==> src/rtl/guess_judge_if.sv <==
// rtl/guess_judge_if.sv - secret/guess inputs and score outputs of the guess judge
interface guess_judge_if;
    logic       load;
    logic [3:0] s3, s2, s1, s0;
    logic       guess_valid;
    logic [3:0] g3, g2, g1, g0;
    logic       ready;
    logic       result_valid;
    logic [2:0] bulls;
    logic [2:0] cows;
    logic [3:0] tries;
    logic       win;
    logic       lose;

    modport master (
        output load, s3, s2, s1, s0, guess_valid, g3, g2, g1, g0,
        input  ready, result_valid, bulls, cows, tries, win, lose
    );

    modport slave (
        input  load, s3, s2, s1, s0, guess_valid, g3, g2, g1, g0,
        output ready, result_valid, bulls, cows, tries, win, lose
    );
endinterface

==> src/rtl/guess_judge.sv <==
// rtl/guess_judge.sv - bulls/cows scorer: latches a secret, scores guesses one digit per cycle
module guess_judge #(
    parameter int MAX_TRIES = 10
) (
    input logic          clk,
    input logic          rst,
    guess_judge_if.slave bus
);
    typedef enum logic [2:0] {IDLE, WAIT, BULL, COW, RESULT, OVER} state_t;

    state_t          state, state_n;
    logic [1:0]      k, k_n;
    logic [3:0][3:0] sec, sec_n;
    logic [3:0][3:0] gd, gd_n;
    logic [3:0]      used_s, used_s_n;
    logic [3:0]      used_g, used_g_n;
    logic [2:0]      wb, wb_n;
    logic [2:0]      wc, wc_n;
    logic            ready_q, ready_n;
    logic            rv_q, rv_n;
    logic [2:0]      bulls_q, bulls_n;
    logic [2:0]      cows_q, cows_n;
    logic [3:0]      tries_q, tries_n;
    logic            win_q, win_n;
    logic            lose_q, lose_n;
    logic            hit;
    logic [1:0]      jsel;

    always_ff @(posedge clk or posedge rst) begin
        if (rst) state <= IDLE;
        else     state <= state_n;
    end

    always_ff @(posedge clk or posedge rst) begin
        if (rst) begin
            k       <= '0;
            sec     <= '0;
            gd      <= '0;
            used_s  <= '0;
            used_g  <= '0;
            wb      <= '0;
            wc      <= '0;
            ready_q <= 1'b0;
            rv_q    <= 1'b0;
            bulls_q <= '0;
            cows_q  <= '0;
            tries_q <= '0;
            win_q   <= 1'b0;
            lose_q  <= 1'b0;
        end else begin
            k       <= k_n;
            sec     <= sec_n;
            gd      <= gd_n;
            used_s  <= used_s_n;
            used_g  <= used_g_n;
            wb      <= wb_n;
            wc      <= wc_n;
            ready_q <= ready_n;
            rv_q    <= rv_n;
            bulls_q <= bulls_n;
            cows_q  <= cows_n;
            tries_q <= tries_n;
            win_q   <= win_n;
            lose_q  <= lose_n;
        end
    end

    // Lowest unused secret position holding the current guess digit.
    always_comb begin
        hit  = 1'b0;
        jsel = 2'd0;
        for (int j = 3; j >= 0; j--) begin
            if (!used_s[j] && sec[j] == gd[k]) begin
                hit  = 1'b1;
                jsel = 2'(j);
            end
        end
    end

    always_comb begin
        state_n  = state;
        k_n      = k;
        sec_n    = sec;
        gd_n     = gd;
        used_s_n = used_s;
        used_g_n = used_g;
        wb_n     = wb;
        wc_n     = wc;
        rv_n     = 1'b0;
        bulls_n  = bulls_q;
        cows_n   = cows_q;
        tries_n  = tries_q;
        win_n    = win_q;
        lose_n   = lose_q;

        case (state)
            WAIT: begin
                if (bus.guess_valid && ready_q) begin
                    gd_n     = {bus.g3, bus.g2, bus.g1, bus.g0};
                    used_s_n = '0;
                    used_g_n = '0;
                    wb_n     = '0;
                    wc_n     = '0;
                    k_n      = 2'd0;
                    state_n  = BULL;
                end
            end
            BULL: begin
                if (gd[k] == sec[k]) begin
                    wb_n        = wb + 3'd1;
                    used_s_n[k] = 1'b1;
                    used_g_n[k] = 1'b1;
                end
                k_n = k + 2'd1;
                if (k == 2'd3) state_n = COW;
            end
            COW: begin
                if (!used_g[k] && hit) begin
                    wc_n           = wc + 3'd1;
                    used_s_n[jsel] = 1'b1;
                end
                k_n = k + 2'd1;
                if (k == 2'd3) state_n = RESULT;
            end
            RESULT: begin
                rv_n    = 1'b1;
                tries_n = tries_q + 4'd1;
                bulls_n = wb;
                cows_n  = wc;
                if (wb == 3'd4) begin
                    win_n   = 1'b1;
                    state_n = OVER;
                end else if (tries_q + 4'd1 == 4'(MAX_TRIES)) begin
                    lose_n  = 1'b1;
                    state_n = OVER;
                end else begin
                    state_n = WAIT;
                end
            end
            default: ;
        endcase

        // A load overrides everything, including a guess offered in the same cycle.
        if (bus.load) begin
            sec_n   = {bus.s3, bus.s2, bus.s1, bus.s0};
            tries_n = '0;
            bulls_n = '0;
            cows_n  = '0;
            win_n   = 1'b0;
            lose_n  = 1'b0;
            rv_n    = 1'b0;
            state_n = WAIT;
        end

        ready_n = (state_n == WAIT);
    end

    assign bus.ready        = ready_q;
    assign bus.result_valid = rv_q;
    assign bus.bulls        = bulls_q;
    assign bus.cows         = cows_q;
    assign bus.tries        = tries_q;
    assign bus.win          = win_q;
    assign bus.lose         = lose_q;
endmodule

==> src/flat_wrapper.sv <==
// flat-port wrapper written by rule: the top's interface ports become plain ports
module guess_judge_flat 
#(
    parameter int MAX_TRIES = 10
)
  (clk, rst, bus_load, bus_s3, bus_s2, bus_s1, bus_s0, bus_guess_valid, bus_g3, bus_g2, bus_g1, bus_g0, bus_ready, bus_result_valid, bus_bulls, bus_cows, bus_tries, bus_win, bus_lose);
  guess_judge_if bus_i ();
  input logic clk;
  input logic rst;
  input wire logic [$bits(bus_i.load)-1:0] bus_load;
  input wire logic [$bits(bus_i.s3)-1:0] bus_s3;
  input wire logic [$bits(bus_i.s2)-1:0] bus_s2;
  input wire logic [$bits(bus_i.s1)-1:0] bus_s1;
  input wire logic [$bits(bus_i.s0)-1:0] bus_s0;
  input wire logic [$bits(bus_i.guess_valid)-1:0] bus_guess_valid;
  input wire logic [$bits(bus_i.g3)-1:0] bus_g3;
  input wire logic [$bits(bus_i.g2)-1:0] bus_g2;
  input wire logic [$bits(bus_i.g1)-1:0] bus_g1;
  input wire logic [$bits(bus_i.g0)-1:0] bus_g0;
  output wire logic [$bits(bus_i.ready)-1:0] bus_ready;
  output wire logic [$bits(bus_i.result_valid)-1:0] bus_result_valid;
  output wire logic [$bits(bus_i.bulls)-1:0] bus_bulls;
  output wire logic [$bits(bus_i.cows)-1:0] bus_cows;
  output wire logic [$bits(bus_i.tries)-1:0] bus_tries;
  output wire logic [$bits(bus_i.win)-1:0] bus_win;
  output wire logic [$bits(bus_i.lose)-1:0] bus_lose;
  assign bus_i.load = bus_load;
  assign bus_i.s3 = bus_s3;
  assign bus_i.s2 = bus_s2;
  assign bus_i.s1 = bus_s1;
  assign bus_i.s0 = bus_s0;
  assign bus_i.guess_valid = bus_guess_valid;
  assign bus_i.g3 = bus_g3;
  assign bus_i.g2 = bus_g2;
  assign bus_i.g1 = bus_g1;
  assign bus_i.g0 = bus_g0;
  assign bus_ready = bus_i.ready;
  assign bus_result_valid = bus_i.result_valid;
  assign bus_bulls = bus_i.bulls;
  assign bus_cows = bus_i.cows;
  assign bus_tries = bus_i.tries;
  assign bus_win = bus_i.win;
  assign bus_lose = bus_i.lose;
  guess_judge #(.MAX_TRIES(MAX_TRIES)) u_core (.clk(clk), .rst(rst), .bus(bus_i));
endmodule
==> config.mk <==
export PLATFORM = ihp-sg13g2
export DESIGN_NAME = guess_judge_flat
export DESIGN_NICKNAME = d
export VERILOG_FILES = /design/src/rtl/guess_judge_if.sv /design/src/rtl/guess_judge.sv /design/src/flat_wrapper.sv
export SDC_FILE = /design/constraint.sdc
export NUM_CORES = 1
export LEC_CHECK = 0
export BUFFER_PORTS_ARGS = -buffer_cell sg13g2_buf_4
export CORE_MARGIN = 20
export CORE_UTILIZATION = 35
export DETAILED_ROUTE_END_ITERATION = 6
export PLACE_DENSITY = 0.65
export SYNTH_ARGS = -nofsm -noshare
export SYNTH_HDL_FRONTEND = slang
export SYNTH_SLANG_ARGS = --single-unit
export TNS_END_PERCENT = 100
==> constraint.sdc <==
create_clock -name clk -period 1.8 [get_ports clk]
set_input_delay 0.09 -clock clk [delete_from_list [all_inputs] [get_ports clk]]
set_output_delay 0.09 -clock clk [all_outputs]
set_load 0.01 [all_outputs]
==> run metrics, run 1 <==
maximum number of pins on one net before global-route repair 17; required time of the worst setup path about 2 ns; class of the tightest hold or removal check input port to async pin; commonest cells after routing, fill and taps aside sg13g2_dfrbpq_1, sg13g2_buf_4, sg13g2_mux2_1; static leakage power ~580 nW; H-tree levels 4; Ys Warns 1; Buf/Inv on CP 2; row count 33; antenna-violating nets left 0; GRT Metal3 Usage between 8 and 9%; final slew viol count 0; Placement Cell Area between 6000 and 7000 sq um; leading cell type in the layout, fill and taps excluded sg13g2_dfrbpq_1; Reg power frac 48.9%; length of the first detailed-routing pass in iterations 4; CP Cell Sequence buf_2 -> mux4_1 -> xnor2_1 -> nand4_1 -> nor3_2 -> buf_1 -> a21oi_2 -> a221oi_1; max-fanout violation count 1; number of hold-slack violations in the final timing report 0; Cell Area, Synth 6000 sq um; Wirelength per Cell around 25 microns; Clock Power Share between 20 and 25%; Initial Utilization between 30% and 40%; Mapped Cells between 200 and 300; peak fanout along the critical path 8; fin crit period between 1.5 and 2 ns; width of the die roughly 170 microns; register clock-pin slew on the reported worst setup and hold paths approximately 0.030 ns; core box area roughly 16000 sq um; I/O Buffers between 40 and 50; #FFs+latches synth 65; part of the Yosys area used for sequential elements roughly 53%; number of well taps 0; gr usage total ~5.2%; critical path type flip-flop to flip-flop; Metal2 Resource Use GR between 10% and 20%; outcome complete, but fails checks; clock insertion delay at the later pin of the skew report between 0.3 and 0.4 ns; Mapped Avg Cell Area between 20 and 25 sq um; total via count in the routed design ~2500; count of fill cells added during filler insertion ~940; Metal4 layer usage reported by global route 0%; area occupied by multi-input gates approximately 2600 sq um; Final GP Congestion between 0.4 and 0.5; cell-internal power between 3 and 4 mW; Post-layout nets ~450; worst-path cell with the longest stage delay sg13g2_dfrbpq_1; die area about 30000 sq um; switching component of the power ~1.3 mW; DP HPWL 8132 microns; Resized Gates After CTS 0; CTS tree done; Via-to-Cell Ratio around 5.8; num ports 50; Post-Layout Inst Area 7815 sq um; Final Setup Violations 0; initial antenna violation count 0; final cycle utilization of the critical path 94.42%; sort of element at the end of the critical path flip-flop; Iteration-0 DRC Markers 64; Placed Instances between 300 and 400; failing checks fanout limit; maximum vdd drop 8.209 mV; max capacitance violation total 0; category of the worst setup path launch point flip-flop; drt drc 0; data arrival time of the worst path around 1.9 ns; Max Fclk between 0.5 and 0.6 GHz; Netlist cell types 30; clock buffers created by TritonCTS 17; vertical die dimension ~170 microns; overflow left after global routing 0; layer with the highest usage Metal2; total length of routed wires about 11000 microns; antenna cells 0; worst-case clock buffer depth 2; Fin Clk Skew between 0.0015 and 0.002 ns; longest individual stage delay on the worst path approximately 0.30 ns; count of placed standard cells in the final layout, fillers left out around 420; clk sinks 65; Post-Syn Nets roughly 330; fraction of power spent switching nets between 20% and 30%; total power per unit cell area between 600 and 700 nW/um^2; layout-stage area growth over the synthesis result 30.24%; fraction of layout cells with a size suffix above 1 between 15 and 20%; via count of the first global-routing pass between 2000 and 3000; largest delay contributor family on the critical path simple AND/OR/NAND/NOR gates; combinational share of power between 20 and 30%; area taken by flip-flops and latches about 3200 sq um; wire length of the first global-routing pass about 17000 microns; clock tree root driver cell sg13g2_buf_4; transition at the pin with the smallest max-transition slack around 0.37 ns; worst slew slack as a fraction of its limit a little under nine tenths
==> area by class of cell <==
type	count	share of cell area, %
clock buffers	17	5.015
clock inverters	15	1.045
inverters	9	0.6269
multi-input cells	205	33.60
flip-flops and latches	65	40.75
repair buffers	113	18.97
==> registers in the layout (all words and copies together) (netlist names) <==
name and flops:
u_core.sec 16, u_core.bus.lose 1, u_core.bus.win 1, u_core.bus.cows 3, u_core.used_s 4, u_core.gd 16
u_core.k 2, u_core.bus.tries 4, u_core.bus.ready 1, u_core.bus.result_valid 1, u_core.bus.bulls 3, u_core.state 3
u_core.wb 3, u_core.wc 3, u_core.used_g 4
==> layer usage <==
| metal | routed length [microns] | share of wire (%) |
|---|---|---|
| Metal2 | 5634 | 53 |
| Metal3 | 4895 | 46 |
| Metal4 | 87 | 0.82 |
| Metal5 | 0 | 0 |
==> cells by family after synthesis <==
group	after synthesis	synth area share, %
compound gates	39	6.378
mux	49	17.81
xor+xnor	28	6.774
flops	65	53.07
simple gates	89	12.79
buf+inv	22	3.175
==> power groups by stage <==
stage          sequential, mW  clock (mW)  combinational, mW
6_report                 2.50        1.12               1.50
5_1_grt                  2.53        1.19               1.62
2_1_floorplan            2.46           0               1.22
3_5_place_dp             2.52           0               1.44
4_1_cts                  2.51        1.14               1.49
3_3_place_gp             2.52           0               1.41
==> metrics by stage <==
| stage | total power, mW | utilization [%] | worst slack (ns) | setup TNS, ns | hold WS, ns |
|---|---|---|---|---|---|
| 2_1_floorplan | 3.680 | - | 0.2885 | 0 | 0.2192 |
| 3_3_place_gp | 3.938 | 41.68 | 0.1650 | 0 | 0.2606 |
| 3_5_place_dp | 3.962 | 41.68 | 0.1249 | 0 | 0.2660 |
| 4_1_cts | 5.137 | 47.89 | 0.08303 | 0 | 0.09983 |
| 5_1_grt | 5.340 | 47.98 | -0.001781 | -0.001781 | 0.1061 |
| 6_report | 5.109 | 47.98 | 0.1004 | 0 | 0.08954 |
==> synth_stat cells <==
cell / n / share of area, %
sg13g2_dfrbpq_1: 65 / 53
sg13g2_mux2_1: 40 / 12
sg13g2_nor2_1: 26 / 3.1
sg13g2_a21oi_1: 21 / 3.2
sg13g2_nand2_1: 19 / 2.3
sg13g2_xnor2_1: 18 / 4.4
sg13g2_buf_1: 10 / 1.2
sg13g2_xor2_1: 10 / 2.4
sg13g2_inv_1: 9 / 0.82
sg13g2_mux4_1: 9 / 5.7
sg13g2_nor3_1: 9 / 1.4
sg13g2_o21ai_1: 9 / 1.4
sg13g2_nand2b_1: 7 / 1.1
sg13g2_nor2b_1: 7 / 1.1
sg13g2_nand4_1: 5 / 0.91
sg13g2_a22oi_1: 4 / 0.72
sg13g2_and2_1: 4 / 0.60
sg13g2_nand3_1: 4 / 0.60
sg13g2_a21o_1: 3 / 0.64
sg13g2_nor3_2: 2 / 0.54
sg13g2_or3_1: 2 / 0.42
sg13g2_a21oi_2: 1 / 0.24
sg13g2_a221oi_1: 1 / 0.24
sg13g2_and3_1: 1 / 0.21
sg13g2_and4_1: 1 / 0.24
sg13g2_buf_16: 1 / 0.76
sg13g2_buf_2: 1 / 0.15
sg13g2_buf_4: 1 / 0.24
sg13g2_nor4_1: 1 / 0.18
sg13g2_or2_1: 1 / 0.15
==> what timing repair did <==
item / CTS / global route
setup buffers: 0 / 2
hold buffers: 33 / 0
endpoints found under the setup margin: 0 / 2
hold endpoints to repair: 35 / 0
==> path summary, 6_finish.rpt <==
| kind | startpoint | endpoint | slack [ns] | cells after the start |
|---|---|---|---|---|
| setup reg to reg | u_core.k[1] | u_core.used_s[3] | 0.10 | 8 |
| hold / removal | rst | u_core.state[2] | 0.09 | 2 |
| min in group clk | bus_guess_valid | u_core.state[1] | 0.17 | 6 |
| hold reg to reg | u_core.used_g[2] | u_core.used_g[2] | 0.29 | 2 |
| setup / recovery | u_core.k[1] | u_core.used_s[3] | 0.10 | 8 |
| max in group asynchronous | rst | u_core.bus.win | 1.23 | 4 |
Power figures use the tool's default switching activity.
==> run 2, diff against run 1 <==
==> constraint.sdc (replaced) <==
create_clock -name clk -period 2.14 [get_ports clk]
set_input_delay 0.107 -clock clk [delete_from_list [all_inputs] [get_ports clk]]
set_output_delay 0.107 -clock clk [all_outputs]
set_load 0.01 [all_outputs]
==> run metrics, run 2 (synthesized netlist as in run 1, its figures left out) <==
initial antenna violation count 0 (unchanged); core box area 16290 sq um (unchanged); Post-Layout Inst Area 7795 sq um (-0.26%); Placed Instances 357 (unchanged); Fin Clk Skew 0.004733 ns (+0.002869 ns); number of cells on the worst reg-to-reg path 8 (unchanged); count of placed standard cells in the final layout, fillers left out 422 (-0.47%); class of the tightest hold or removal check input port to async pin; CTS tree done; peak fanout along the critical path 8 (unchanged); Setup crit start u_core.k[1]; Final GP Congestion 0.4958 (+0.10%); Post-layout nets 445 (-0.45%); required time of the worst setup path 2.34 ns (+0.35 ns); worst-case clock buffer depth 2 (unchanged); category of the worst setup path launch point flip-flop; transition at the pin with the smallest max-transition slack 0.4043 ns (+0.03072 ns); worst slew slack as a fraction of its limit 83.88% (-1.2 points); clock tree root driver cell sg13g2_buf_4; maximum number of pins on one net before global-route repair 17 (unchanged); width of the die 170.9 microns (unchanged); sort of element at the end of the critical path flip-flop; Regs by FF count u_core.gd: 16 flops, u_core.sec: 16 flops; wire length of the first global-routing pass 17340 microns (+2.7%); Via-to-Cell Ratio 5.841 (+0.35%); leading cell type in the layout, fill and taps excluded sg13g2_dfrbpq_1; beginning of the worst register-to-register path u_core.k[1]; setup repair after global routing missed its margin false; critical path type flip-flop to flip-flop; fin crit period 1.782 ns (+0.08241 ns); total power per unit cell area 552.4 nW/um^2 (-16%); worst reg2reg endpoint u_core.used_g[2]; length of the first detailed-routing pass in iterations 5 (+1); max-fanout violation count 1 (unchanged); number of well taps 0 (unchanged); max capacitance violation total 0 (unchanged); data arrival time of the worst path 1.99 ns (+0.10 ns); final cycle utilization of the critical path 83.27% (-11 points); via count of the first global-routing pass 2711 (-0.18%); num ports 50 (unchanged); fraction of layout cells with a size suffix above 1 16.59% (-0.63 points); commonest cells after routing, fill and taps aside sg13g2_dfrbpq_1, sg13g2_buf_4, sg13g2_mux2_1; clk sinks 65 (unchanged); Initial Utilization 36.84% (unchanged); final slew viol count 0 (unchanged); outcome complete, but fails checks; H-tree levels 4 (unchanged); static leakage power 588.0 nW (+0.67%); total negative slack for setup checks 0 ns (unchanged); Wirelength per Cell 25.67 microns (+2.5%); total via count in the routed design 2465 (-0.12%); failing checks fanout limit; layout-stage area growth over the synthesis result 29.91%; Placement Cell Area 6782 sq um (about the same); drt drc 0 (unchanged); antenna-violating nets left 0 (unchanged); Final Setup Violations 0 (unchanged); overflow left after global routing 0 (unchanged); worst reg2reg setup slack 0.36 ns (+0.26 ns); maximum vdd drop 8.459 mV (+3.0%); vertical die dimension 170.9 microns (unchanged); I/O Buffers 49 (unchanged); gr usage total 5.381% (+0.21 points); row count 33 (unchanged); register clock-pin slew on the reported worst setup and hold paths 0.03 ns (about the same); number of hold-slack violations in the final timing report 0 (unchanged); DP HPWL 8321 microns (+2.3%); total length of routed wires 10830 microns (+2.0%); clock buffers created by TritonCTS 17 (unchanged); Iteration-0 DRC Markers 85 (+33%); antenna cells 0 (unchanged); die area 29220 sq um (unchanged); clock insertion delay at the later pin of the skew report 0.33 ns (about the same); Max Fclk 0.5612 GHz (-4.6%)
==> run 2: routing by layer <==
metal / vias to the layer above / track usage (%) / part of all wire [%] / wire length [microns]
Metal1: 1335 / - / - / -
Metal2: 1102 / 13.42 / 53 / 5761
Metal3: 28 / 8.618 / 46 / 4979
Metal4: 0 / 0.03151 / 0.83 / 90
Metal5: - / 0 / 0 / 0
==> run 2: power by group <==
group	switching, mW	total, mW	internal [mW]
clock	0.351	0.936	0.584
combinational	0.578	1.27	0.696
sequential	0.134	2.10	1.96
==> run 2: final cells by class <==
class	count	area [sq um]
repair buffers	111	1462
multi-input cells	205	2625
clock buffers	17	391.9
flip-flops and latches	65	3184
inverters	9	48.99
fillers	933	8491
clock inverters	15	81.65
==> run 2: how the worst max path moves through the flow <==
stage                             to  slack (ns)  depth (start not counted)
finish              u_core.used_g[2]        0.36                          8
global route        u_core.used_g[1]        0.26                          8
CTS                 u_core.used_g[2]        0.37                          8
detailed placement      u_core.wc[2]        0.41                          8
global placement        u_core.wc[2]        0.44                          8
floorplan               u_core.wc[2]        0.63                          8
==> run 2: metrics by stage <==
step                hold WS (ns)  setup slack (ns)  utilization, %  power, mW
floorplan                 0.2362            0.6285               -      3.095
global placement          0.2604            0.4446           41.64      3.311
detailed placement        0.2662            0.4113           41.64      3.338
CTS                       0.1207            0.3718           47.86      4.323
global route              0.1299            0.2626           47.86      4.502
finish                    0.1216            0.3580           47.86      4.306
==> run 2: critical path: stages (launching register included) <==
cell and delay [ns]:
sg13g2_dfrbpq_1 0.31, sg13g2_buf_1 0.25, sg13g2_mux4_1 0.28, sg13g2_xnor2_1 0.09, sg13g2_nand4_1 0.17, sg13g2_nor3_2 0.22
sg13g2_buf_1 0.17, sg13g2_a21oi_1 0.08, sg13g2_nor2_1 0.07
==> run 2: timing repair <==
| action | 4_1_cts | 5_1_grt |
|---|---|---|
| endpoints found under the setup margin | 0 | 0 |
| setup buffers | 0 | 0 |
| gates resized for setup | 0 | 0 |
| hold buffers | 33 | 0 |
| hold endpoints to repair | 38 | 0 |
